`src/rtl/pdm_pkg.sv`:
```
// rtl/pdm_pkg.sv - shared PDM constants, default widths and rate type
package pdm_pkg;

  localparam int PDM_DW_DEFAULT = 16;
  localparam int PDM_AW_DEFAULT = PDM_DW_DEFAULT + 4;

  // Interpolation/decimation rate, shared with the receive-side decimator.
  typedef logic [15:0] rate_t;

  function automatic int pdm_fs(input int dw);
    return 1 << (dw - 1);
  endfunction

endpackage

```
`src/rtl/sd_mod_core.sv`:
```
// rtl/sd_mod_core.sv - sigma-delta loop; PDM_MOD_ORDER2_EN selects the second-order loop
module sd_mod_core
  import pdm_pkg::*;
#(
  parameter int DW = PDM_DW_DEFAULT,
  parameter int AW = PDM_AW_DEFAULT
) (
  input  logic          clk,
  input  logic          rst,
  input  logic          i_en,
  input  logic [DW-1:0] i_cur,
  output logic          o_pdm
);

  localparam logic [AW-1:0] FS_A = AW'(pdm_fs(DW));

  logic [AW-1:0] w_cur_x;
  logic [AW-1:0] w_fb;
  logic          w_y;
  logic          r_pdm;

  assign w_cur_x = {{(AW-DW){i_cur[DW-1]}}, i_cur};

`ifdef PDM_MOD_ORDER2_EN
  logic [AW-1:0] r_i1;
  logic [AW-1:0] r_i2;
  logic [AW:0]   w_s1;
  logic [AW:0]   w_s2;

  // Sums carry one guard bit; a guard/sign disagreement means overflow.
  function automatic logic [AW-1:0] sat(input logic [AW:0] v);
    if (v[AW] == v[AW-1]) return v[AW-1:0];
    return v[AW] ? {1'b1, {(AW-1){1'b0}}} : {1'b0, {(AW-1){1'b1}}};
  endfunction

  assign w_y  = !r_i2[AW-1];
  assign w_s1 = {r_i1[AW-1], r_i1} + {w_cur_x[AW-1], w_cur_x} - {w_fb[AW-1], w_fb};
  assign w_s2 = {r_i2[AW-1], r_i2} + {r_i1[AW-1], r_i1} - {w_fb[AW-1], w_fb};

  always_ff @(posedge clk) begin
    if (rst) begin
      r_i1  <= '0;
      r_i2  <= '0;
      r_pdm <= 1'b0;
    end else if (i_en) begin
      r_i1  <= sat(w_s1);
      r_i2  <= sat(w_s2);
      r_pdm <= w_y;
    end
  end
`else
  logic [AW-1:0] r_i1;

  assign w_y = !r_i1[AW-1];

  // i1 stays within [-2FS, 2FS), so AW >= DW+2 needs no clamp.
  always_ff @(posedge clk) begin
    if (rst) begin
      r_i1  <= '0;
      r_pdm <= 1'b0;
    end else if (i_en) begin
      r_i1  <= r_i1 + w_cur_x - w_fb;
      r_pdm <= w_y;
    end
  end
`endif

  assign w_fb  = w_y ? FS_A : -FS_A;
  assign o_pdm = r_pdm;

endmodule

```
`src/rtl/pdm_modulator.sv`:
```
// rtl/pdm_modulator.sv - PCM to PDM modulator with zero-order hold; loop order via PDM_MOD_ORDER2_EN
module pdm_modulator
  import pdm_pkg::*;
#(
  parameter int DW = PDM_DW_DEFAULT,
  parameter int AW = DW + 4
) (
  input  logic          clk,
  input  logic          rst,
  input  logic          en,
  input  rate_t         interp_num,
  input  logic [DW-1:0] din,
  input  logic          din_valid,
  output logic          din_ready,
  output logic          pdm_out,
  output logic          sample_tick,
  output logic          underrun
);

  logic [DW-1:0] r_cur;
  logic [DW-1:0] r_buf;
  logic          r_buf_v;
  rate_t         r_cnt;
  logic          r_tick;
  logic          r_under;
  logic          w_load;
  logic          w_accept;

  // >= lets a lowered interp_num reload immediately instead of wrapping cnt.
  assign w_load    = en && (r_cnt >= interp_num);
  assign din_ready = !r_buf_v || w_load;
  assign w_accept  = din_valid && din_ready;

  always_ff @(posedge clk) begin
    if (rst) begin
      r_cur   <= '0;
      r_buf   <= '0;
      r_buf_v <= 1'b0;
      r_cnt   <= '0;
      r_tick  <= 1'b0;
      r_under <= 1'b0;
    end else begin
      r_tick  <= 1'b0;
      r_under <= 1'b0;
      if (en) r_cnt <= w_load ? '0 : r_cnt + 16'd1;
      if (w_load) begin
        if (r_buf_v) begin
          r_cur  <= r_buf;
          r_tick <= 1'b1;
        end else begin
          r_under <= 1'b1;
        end
      end
      if (w_accept) begin
        r_buf   <= din;
        r_buf_v <= 1'b1;
      end else if (w_load) begin
        r_buf_v <= 1'b0;
      end
    end
  end

  sd_mod_core #(
    .DW(DW),
    .AW(AW)
  ) u_core (
    .clk  (clk),
    .rst  (rst),
    .i_en (en),
    .i_cur(r_cur),
    .o_pdm(pdm_out)
  );

  assign sample_tick = r_tick;
  assign underrun    = r_under;

endmodule

```
`config.mk`:
```
export PLATFORM = ihp-sg13g2
export DESIGN_NAME = pdm_modulator
export DESIGN_NICKNAME = d
export VERILOG_FILES = /design/src/rtl/pdm_pkg.sv /design/src/rtl/sd_mod_core.sv /design/src/rtl/pdm_modulator.sv
export SDC_FILE = /design/constraint.sdc
export NUM_CORES = 1
export LEC_CHECK = 0
export BUFFER_PORTS_ARGS = -buffer_cell sg13g2_buf_4
export CORE_MARGIN = 25
export CORE_UTILIZATION = 30
export CTS_CLUSTER_SIZE = 8
export DETAILED_ROUTE_END_ITERATION = 16
export PLACE_DENSITY = 0.42
export SYNTH_ARGS = -nofsm -noshare
export SYNTH_HDL_FRONTEND = slang
export SYNTH_SLANG_ARGS = --single-unit
```
`constraint.sdc`:
```
create_clock -name clk -period 2.4 [get_ports clk]
set_clock_uncertainty 0.15 [all_clocks]
set_input_delay 0.36 -clock clk [delete_from_list [all_inputs] [get_ports clk]]
set_output_delay 0.36 -clock clk [all_outputs]
set_load 0.01 [all_outputs]
```
Yosys cells after proc, flatten, opt, wreduce, memory -nomap -nowiden
Cells that the tools add are included.

word-level totals
  register bits after elaboration = 72

cells by class
  $add $sub $neg = 3
  magnitude comparators = 1
  mux-type cells = 6
  bitwise gates (word level) = 1
  reductions and logical operators = 8

operators with widths
  cell                                                             count
  20-bit adder                                                     1
  20-bit 2-to-1 mux                                                1
  20-bit subtractor                                                1
  16-bit by 1-bit adder with 16-bit output, second input constant  1
  16-bit >= comparator                                             1
  16-bit 2-to-1 mux                                                1
  1-bit 2-to-1 mux                                                 4
  1-bit logical AND                                                2
  1-bit zero test                                                  2
  2-bit AND reduction                                              1
  2-bit nonzero test                                               1
  2-bit OR reduction                                               1
  1-bit logical OR                                                 1
  1-bit inverter                                                   1

Longest topological paths before layout
Gate-level depths: netlist (run 1).

  word-level depth = 5
  depth in mapped cells = 14

Cells and area by module
Synthesis (run 1) repeated with hierarchy kept, for this count alone.

unflattened totals
  cell total of the unflattened synthesis = 566
  area, all modules = 8587.3 um^2

by module, submodules not included
  module         instances  cells each  area an instance (um^2)  sequential area each (um^2)
  pdm_modulator  1          271         4873.4                   2498.4
  sd_mod_core    1          295         3713.9                   1028.8

Worst setup path after synthesis (run 1)
No wires, ideal clock.

  kind = in2reg
  start = input port interp_num[8]
  end = register r_buf[5]
  library setup time = 122 ps
  arrival time = 1733 ps
  path slack = 395 ps
  stages = 13
  buffers on the path = 2
  path through = xor2_1 > nor4_1 > and2_1 > nand3_1 > a21o_1 > nand4_1 > nand2_1 > a21o_1 > and2_1 > a21oi_2 > buf_4 > buf_8 > mux2_1

on the way
  longest elaborated chain between the ends = 4

ends and longest elaborated chain
  element               line                 RTL
  from (decl)           pdm_modulator.sv:11  input rate_t interp_num,
  16-bit >= comparator  pdm_modulator.sv:30  assign w_load = en && (r_cnt >= interp_num);
  1-bit logical AND     pdm_modulator.sv:30
  1-bit logical OR      pdm_modulator.sv:31  assign din_ready = !r_buf_v || w_load;
  1-bit logical AND     pdm_modulator.sv:32  assign w_accept = din_valid && din_ready;
  to (signal assigned)  pdm_modulator.sv:55  r_buf <= din;
  to (decl)             pdm_modulator.sv:21  logic [DW-1:0] r_buf;

No other way between the ends.
A chain may end at the register's enable or synchronous reset.

Worst setup path in the final report (run 1)
  start = register r_cnt[8]
  end = output port din_ready

on the way
  longest elaborated chain between the ends = 3

ends and longest elaborated chain
  element                 line                 RTL
  from (decl)             pdm_modulator.sv:23  rate_t r_cnt;
  from (signal assigned)  pdm_modulator.sv:45  if (en) r_cnt <= w_load ? '0 : r_cnt + 16'd1;
  16-bit >= comparator    pdm_modulator.sv:30
  1-bit logical AND       pdm_modulator.sv:30
  1-bit logical OR        pdm_modulator.sv:31
  to (decl)               pdm_modulator.sv:14  output logic din_ready,

No other way between the ends.

==> results.toml, run 1 <==
[detailed_routing]
drt_iter0_drc = 134
ant_nets = 0
viasPerCell = 5.38
vias = 3771
drc = 0
wl_metal4_um = 106
drt_wl_total_mm = 14.5
firstDrtPassIters = 4
routed-wl-metal3_mm = 6.92
detail_route.wl_per_cell_um = 20.7
drt-metal2-wl_mm = 7.49

[outcome]
violations = "fanout limit"
outcome = "finished, violations left"

[floorplanning]
dieArea_sq_um = 47600
die_h_um = 218
tapCellCount = 0
start_util = 0.304
core_area_sq_um = 27900
num_io_pins = 40
fp.dieW_um = 218
rows = 44

[clocking]
cts_tree = "done"
cts_hold_buf = 0
cts_buffers = 17
clk_pin_slew_ns = 0.03
clk_latency_ns = 0.30
cts_buffer_depth = 2
cts.sinks = 72
htree_levels = 4
cts-root-buf = "buf_8"

[placement]
dpl_cell_area_sq_um = 9410
gp_congestion = 0.490
portBuffers = 39
hpwl_mm = 11.5

[power_and_ir_drop]
combPwrFrac = 0.063
total_power_uw = 3350
p_int_uw = 2800
vdd_ir_drop_max_uv = 1880
swShare = 0.166
power_frac_seq = 0.507
p_sw_uw = 557
p_per_area_nw_per_um2 = 327
p_leak_uw = 1.14
pwr-share-clk = 0.430

[logic_synthesis]
synthCells = 569
syn_area_sq_um = 8480
yosys_warnings = 1
yosysSeqAreaShare = 0.416
ys.flop_type = "dfrbpq_1"
ys_ff_latch = 72
synth.avg_cell_area_sq_um = 14.9
ys_types = 34

[sta]
slew_violations = 0
min_period_ns = 2.22
whs_ns = 0.127
relSlewSlack = 0.890
hold_viol = 0
max_freq_mhz = 451
period_share = 0.924
finalSetupViolCount = 0
grt_setup_unrepaired = "false"
worst_slew_pin_slew_ns = 0.275
finalSetupTns_ns = 0
drv_fanout = 1

[critical_path]
arrival_ns = 1.71
cp-end-kind = "output pin"
crit_path_start = "r_cnt[8]"
r2r-end = "u_core.r_i1[15]"
cp_top_family = "simple AND/OR/NAND/NOR gates"
endpoint = "din_ready"
path_buf_inv = 1
slowest_delay_ns = 0.23
crit_cells = 11
rr_worst_depth = 11
r2r_slack_ns = 0.22
critPathSlowestCell = "dfrbpq_1"
start_kind = "flop"
crit_chain = "xor2_1 > nor4_2 > and2_2 > nand3_1 > a21o_1 > nand4_1 > o21ai_1 > a21o_1 > and2_2 > nand2_2 > buf_4"
crit_required_ns = 1.89
worstSetupPathType = "flop to output pin"
reg2reg_from = "r_cur[6]"
cp_max_fo = 6

[job]
drv_cap = 0

[finish]
layout.nets = 731
mostFrequentLayoutCells = "tiehi, dfrbpq_1, nor2_1"
area_growth_pct = 20.8
diodes = 0
fin_area_sq_um = 10200
layout_commonest_cell = "tiehi"
drive_gt1_frac = 0.107

[hold_path]
min_path_type = "input pin to flop"

[global_routing]
antenna_found_initial = 0
grt_overflow = 0
grt_pass1_vias = 3986
grt_first_pass_wirelength_mm = 23.6
grt_util_all_layers = 0.0427
grt_max_degree = 17
[Yosys cell counts (13+ instances only)]
| master | count | area, sq um |
|---|---|---|
| dfrbpq_1 | 72 | 3530 |
| nor2_1 | 68 | 494 |
| buf_1 | 17 | 123 |
| nand2b_1 | 30 | 272 |
| nor2b_1 | 40 | 363 |
| o21ai_1 | 24 | 218 |
| mux2_1 | 18 | 327 |
| a21oi_1 | 34 | 308 |
| nand3_1 | 13 | 118 |
| inv_1 | 30 | 163 |
| xnor2_1 | 37 | 537 |
| xor2_1 | 25 | 363 |
| nand2_1 | 58 | 421 |
[flip-flops by register name, summed over array words and instances, names as in the netlist]
name          flops
sample_tick       1
r_buf_v           1
r_cnt            16
r_buf            16
r_cur            16
u_core.r_i1      20
underrun          1
u_core.o_pdm      1
[logic make-up after synthesis]
kind of cell              after synthesis  synth area share
AOI/OAI and AO/OA                      86             0.105
xor gates and xnor gates               62             0.106
buffers and inverters                  67            0.0659
DFF                                    72             0.416
muxes                                  18            0.0385
other                                   1          0.000856
and+or+nand+nor                       263             0.267
[what timing repair did]
action	in CTS	in global routing
endpoints found under the setup margin	0	2
setup buffers	0	3
gates resized for setup	0	5
[power groups by stage]
stage / Clock [uW] / Sequential, uW / Combinational [uW]
after global placement: 0 / 1710 / 211
final: 1440 / 1700 / 213
after global routing: 1540 / 1700 / 240
after floorplan: 0 / 1700 / 157
after CTS: 1480 / 1700 / 213
after detailed placement: 0 / 1710 / 212
[metal layers]
| layer | global-route usage | vias up | share of wire |
|---|---|---|---|
| Metal1 | - | 2110 | - |
| Metal2 | 0.0978 | 1632 | 0.52 |
| Metal3 | 0.0750 | 29 | 0.48 |
| Metal5 | 0 | - | 0 |
| Metal4 | 0.000276 | 0 | 0.0073 |
[worst register-to-register path: cells and delay by family (launching register included)]
family | cells | stage delay [ns]
DFF | 1 | 0.28
AOI/OAI and AO/OA | 6 | 0.89
xor gates and xnor gates | 2 | 0.29
and+or+nand+nor | 3 | 0.45
[stage by stage]
| stage | worst slack (ns) | instances | util |
|---|---|---|---|
| finish | 0.183 | 701 | 0.368 |
| global route | 0.00162 | 701 | 0.368 |
| CTS | 0.0517 | 698 | 0.366 |
| detailed placement | 0.0846 | 673 | 0.338 |
| global placement | 0.106 | 673 | 0.338 |
| floorplan | 0.395 | 640 | - |
[worst min path at each step]
stage,startpoint,cells past startpoint,end
finish,din_valid,3,r_buf_v
global route,din_valid,3,r_buf_v
CTS,din_valid,3,r_buf_v
detailed placement,r_buf[7],2,r_cur[7]
global placement,r_buf[6],2,r_cur[6]
floorplan,r_buf[0],2,r_cur[0]
[layout make-up]
type / instances / area [sq um]
Tie cell: 72 / 523
Timing Repair Buffer: 73 / 835
Fill cell: 1830 / 17600
Clock inverter: 8 / 43.5
Inverter: 30 / 163
Clock buffer: 17 / 749
Sequential cell: 72 / 3530
Multi-Input combinational cell: 429 / 4400
Power figures use the tool's default switching activity.
==> run 2, diff against run 1 <==
--- a/config.mk
+++ b/config.mk
@@ -5,6 +5,7 @@
 export SDC_FILE = /design/constraint.sdc
 export NUM_CORES = 1
 export LEC_CHECK = 0
+export ABC_AREA = 1
 export BUFFER_PORTS_ARGS = -buffer_cell sg13g2_buf_4
 export CORE_MARGIN = 25
 export CORE_UTILIZATION = 30
==> run 2 against run 1 <==
  * Synthesized cell count shrank 3.7%
  * Combinational power rose to 3.4 times the previous value
  * Critical endpoint unchanged
  * Largest power group unchanged
  * Sequential power up 5%
  * Non-clock buffer count decreased by 6
  * Worst hold slack got worse by 0.026 ns
  * Global-route usage increased by 0.20 points
  * Largest cell class unchanged
  * The flow still finishes with violations (fanout limit)
  * Highest routed layer unchanged
  * Clock-buffer cell count did not move
  * Critical path depth increased by 3
  * Utilization rose by 1.4 points
==> results.toml, run 2 <==
[power_and_ir_drop]
vdd_ir_drop_max_uv = 4180
p_sw_uw = 868
total_power_uw = 3940
power_frac_seq = 0.453
p_per_area_nw_per_um2 = 401
p_leak_uw = 1.04
p_int_uw = 3070
swShare = 0.220
combPwrFrac = 0.182
pwr-share-clk = 0.365

[finish]
layout_commonest_cell = "nor2_1"
drive_gt1_frac = 0.199
largest_reg_flops = 20
diodes = 0
seq_area_sq_um = 3530
area_growth_pct = 23.5
multi_input_area_sq_um = 3880
nFillCells = 1703
regMostFlops = "u_core.r_i1"
final_util = 0.381
mostFrequentLayoutCells = "nor2_1, dfrbpq_1, tiehi"
layout.nets = 719

[placement]
gp_congestion = 0.466
portBuffers = 39
hpwl_mm = 11.2

[sta]
worst_slew_pin_slew_ns = 0.425
whs_ns = 0.101
finalSetupViolCount = 0
finalSetupTns_ns = 0
period_share = 0.861
relSlewSlack = 0.831
slew_violations = 0
grt_setup_unrepaired = "false"
drv_fanout = 1
min_period_ns = 2.07
max_freq_mhz = 484
hold_viol = 0

[logic_synthesis]
yosysMostFrequentCell = "nor2_1"
ys_types = 33
yosysSeqAreaShare = 0.444
yosys.area_share.simple = 0.279
synth.cells.most_frequent = "nor2_1, dfrbpq_1, o21ai_1"
synth_comb_area_leader = "simple AND/OR/NAND/NOR gates"
syn_area_sq_um = 7950
synth_compound_area_frac = 0.136
yosys_warnings = 1
muxShareOfSynthArea = 0
yosys.area.top_type = "dfrbpq_1"
ys.flop_type = "dfrbpq_1"
ys_ff_latch = 72
synthXorXnorAreaFrac = 0.0730
synthCells = 548
synth.avg_cell_area_sq_um = 14.5
synth_top_area_frac = 0.444
synth.area.top_cells = "dfrbpq_1, nor2_1, o21ai_1"

[critical_path]
critPathSlowestCell = "dfrbpq_1"
cp_top_family = "simple AND/OR/NAND/NOR gates"
cp_max_fo = 5
slowest_delay_ns = 0.21
start_kind = "flop"
crit_chain = "nand2b_1 > o21ai_1 > nand3_1 > nand2_1 > nand2_1 > a22oi_1 > o21ai_1 > a21oi_1 > o21ai_1 > nand4_1 > nand2_1 > nand2_2 > nand2_2 > buf_4"
worstSetupPathType = "flop to output pin"
cp-end-kind = "output pin"
crit_path_start = "r_cnt[1]"
arrival_ns = 1.56
crit_required_ns = 1.89
path_buf_inv = 1
reg2reg_from = "r_cnt[1]"

[outcome]
violations = "fanout limit"
outcome = "finished, violations left"

[detailed_routing]
detail_route.wl_per_cell_um = 20.3
vias = 3553
drc = 0
drt_wl_total_mm = 14.0
firstDrtPassIters = 4
viasPerCell = 5.16
ant_nets = 0
drt_iter0_drc = 80

[job]
drv_cap = 0

[clocking]
post-cts-setup-buffers = 0
cts_resized = 0
clk_latency_ns = 0.30
cts_buffer_depth = 2
cts_buffers = 17
clk_pin_slew_ns = 0.03
htree_levels = 4
cts-root-buf = "buf_8"
cts_hold_buf = 0
cts_tree = "done"
cts.sinks = 72

[floorplanning]
start_util = 0.309
dieArea_sq_um = 45300
num_io_pins = 40
rows = 42
die_h_um = 213
tapCellCount = 0
core_area_sq_um = 25800
fp.dieW_um = 213

[global_routing]
grt_util_all_layers = 0.0448
grt_pass1_vias = 3875
antenna_found_initial = 0
grt_first_pass_wirelength_mm = 22.9
grt_max_degree = 17
grt_overflow = 0

[hold_path]
min_path_type = "input pin to flop"
min_from = "din[9]"
-- run 2: cell types whose count changed after synthesis, sizes merged, moves of 15 or more --
cell,before,now
o21ai,24,53
inv,30,56
nor2b,40,14
nor2,70,91
xnor2,37,16
mux2,18,0
nor3,10,27
a21oi,38,53
buf,37,22
-- run 2: final timing paths --
kind         cells after the start        end  slack (ns)
min reg2reg                      1   underrun        0.14
max reg2reg                     15  r_cur[15]        0.35
max                             14  din_ready        0.33
min                              3   r_buf[9]        0.10
-- run 2: tightest hold or removal path, stage by stage --
cell and delay, ns:
buf_4 0.06, nor2_1 0.06, nor3_1 0.04
-- run 2: final cells by class --
type | instances | share of cell area
Clock buffer | 17 | 0.0763
Clock inverter | 8 | 0.00443
Inverter | 56 | 0.0325
Multi-Input combinational cell | 397 | 0.395
Sequential cell | 72 | 0.359
Tie cell | 72 | 0.0532
Timing Repair Buffer | 67 | 0.0796
-- run 2: power groups by stage --
stage	Combinational [uW]	Clock [uW]	Sequential, uW
after floorplan	599	0	1780
after global placement	720	0	1800
after detailed placement	725	0	1800
after CTS	727	1470	1790
after global routing	815	1530	1800
final	718	1440	1790
-- run 2: per-layer routing --
layer | wire, um | vias to the layer above | track usage | share of wire
Metal1 | - | 2025 | - | -
Metal2 | 7220 | 1516 | 0.101 | 0.52
Metal3 | 6690 | 12 | 0.0798 | 0.48
Metal4 | 53 | 0 | 0 | 0.0038
Metal5 | 0 | - | 0 | 0
-- run 2: kinds of logic after synthesis --
family,Yosys count
other,1
XOR/XNOR,40
AND/OR/NAND/NOR,242
flip-flops,72
buffers and inverters,78
AO/OA/AOI/OAI,115
-- run 2: metrics by stage --
stage | cell area [sq um] | cells | setup slack (ns)
2_1_floorplan | 8470 | 619 | 0.648
5_1_grt | 9820 | 689 | 0.0850
6_report | 9820 | 689 | 0.333
4_1_cts | 9820 | 689 | 0.268
3_3_place_gp | 9030 | 664 | 0.192
3_5_place_dp | 9030 | 664 | 0.153
==> run 3, diff against run 2 <==
==> constraint.sdc (replaced) <==
create_clock -name clk -period 2.29 [get_ports clk]
set_clock_uncertainty 0.15 [all_clocks]
set_input_delay 0.3435 -clock clk [delete_from_list [all_inputs] [get_ports clk]]
set_output_delay 0.3435 -clock clk [all_outputs]
set_load 0.01 [all_outputs]
==> run 3 against run 2 <==
  * The flow still finishes with violations (fanout limit)
  * Critical path depth unchanged
  * Combinational power increased by 5.4%
  * Final cell count is 0.15% higher
  * Setup slack worse by 0.11 ns
  * Sequential power rose by 4%
  * Global-route usage hardly changed
  * Non-clock buffer count grew 1
  * Critical endpoint unchanged
  * Largest cell class unchanged
  * Largest power group unchanged
  * Highest routed layer unchanged
==> results.toml, run 3 (synthesized netlist as in run 2, its figures left out) <==
[outcome]
outcome = "finished, violations left"
violations = "fanout limit"

[critical_path]
worstSetupPathType = "flop to output pin"
rr_worst_depth = 18
arrival_ns = 1.57
critPathSlowestCell = "dfrbpq_1"
crit_cells = 14
path_buf_inv = 1
crit_chain = "nand2b_1 > o21ai_1 > nand3_1 > nand2_1 > nand2_1 > a22oi_1 > o21ai_1 > a21oi_1 > o21ai_1 > nand4_1 > nand2_1 > nand2_2 > nand2_2 > buf_4"
slowest_delay_ns = 0.22
cp-end-kind = "output pin"
cp_top_family = "simple AND/OR/NAND/NOR gates"
crit_required_ns = 1.80
start_kind = "flop"
cp_max_fo = 5

[clocking]
cts_buffers = 17
clk_pin_slew_ns = 0.03
htree_levels = 4
cts_buffer_depth = 2
cts.sinks = 72
cts_hold_buf = 0
clk_latency_ns = 0.30
cts_resized = 0
cts-root-buf = "buf_8"
post-cts-setup-buffers = 0
cts_tree = "done"

[sta]
finalSetupTns_ns = 0
finalSetupViolCount = 0
slew_violations = 0
hold_viol = 0
drv_fanout = 1
grt_setup_unrepaired = "false"
whs_ns = 0.0835
worst_slew_pin_slew_ns = 0.247
relSlewSlack = 0.901
setup_ws_ns = 0.222
min_period_ns = 2.07
period_share = 0.903
max_freq_mhz = 484

[global_routing]
antenna_found_initial = 0
grt_max_degree = 17
grt_first_pass_wirelength_mm = 22.7
grt_util_all_layers = 0.0443
grt_pass1_vias = 3710
grt_overflow = 0

[detailed_routing]
ant_nets = 0
drc = 0
drt_iter0_drc = 114
vias = 3437
detail_route.wl_per_cell_um = 20.4
firstDrtPassIters = 4
drt_wl_total_mm = 14.1
viasPerCell = 4.98

[placement]
dp_cells = 665
hpwl_mm = 11.3
portBuffers = 39
gp_congestion = 0.468
dpl_cell_area_sq_um = 9030
post-place-ws_ns = 0.140

[finish]
area_growth_pct = 23.5
regMostFlops = "u_core.r_i1"
fin_area_sq_um = 9820
layout.cells.non_filler = 690
largest_reg_flops = 20
layout.nets = 720
mostFrequentLayoutCells = "nor2_1, dfrbpq_1, tiehi"
drive_gt1_frac = 0.194
diodes = 0
layout_commonest_cell = "nor2_1"

[floorplanning]
tapCellCount = 0
die_h_um = 213
core_area_sq_um = 25800
dieArea_sq_um = 45300
start_util = 0.309
fp.dieW_um = 213
num_io_pins = 40
rows = 42

[hold_path]
min_path_type = "input pin to flop"
whs_path_depth = 3

[power_and_ir_drop]
p_leak_uw = 1.04
vdd_ir_drop_max_uv = 3670
p_per_area_nw_per_um2 = 421

[job]
drv_cap = 0
[run 3: path summary, 6_finish.rpt]
check                 from         to  slack (ns)
hold reg to reg    r_buf_v   underrun        0.14
setup / recovery  r_cnt[1]  din_ready        0.22
hold / removal      din[0]   r_buf[0]        0.08
setup reg to reg  r_cnt[1]   r_buf[5]        0.33
[run 3: where the power goes]
| group | switching, uW | internal (uW) | total [uW] |
|---|---|---|---|
| registers | 47.7 | 1820 | 1870 |
| logic | 413 | 343 | 757 |
| clock network | 451 | 1050 | 1510 |
[run 3: worst min-delay path: cells and delay by family]
kind	cells	cell delay [ns]
AND/OR/NAND/NOR	2	0.10
buffers and inverters	1	0.06
[run 3: area by class of cell]
class / count / area, sq um
repair buffers: 68 / 778
multi-input cells: 397 / 3880
clock buffers: 17 / 749
clock inverters: 8 / 43.5
fillers: 1667 / 15900
inverters: 56 / 319
flip-flops and latches: 72 / 3530
tie cells: 72 / 523
[run 3: per-stage QoR]
stage | power [uW] | utilization
after CTS | 4180 | 0.381
final | 4130 | 0.381
after floorplan | 2500 | -
after detailed placement | 2650 | 0.350
after global routing | 4330 | 0.381
after global placement | 2640 | 0.350
[run 3: layer usage]
| metal | wire length [um] | global-route usage |
|---|---|---|
| Metal2 | 7660 | 0.105 |
| Metal3 | 6350 | 0.0750 |
| Metal4 | 74 | 0 |
| Metal5 | 0 | 0 |
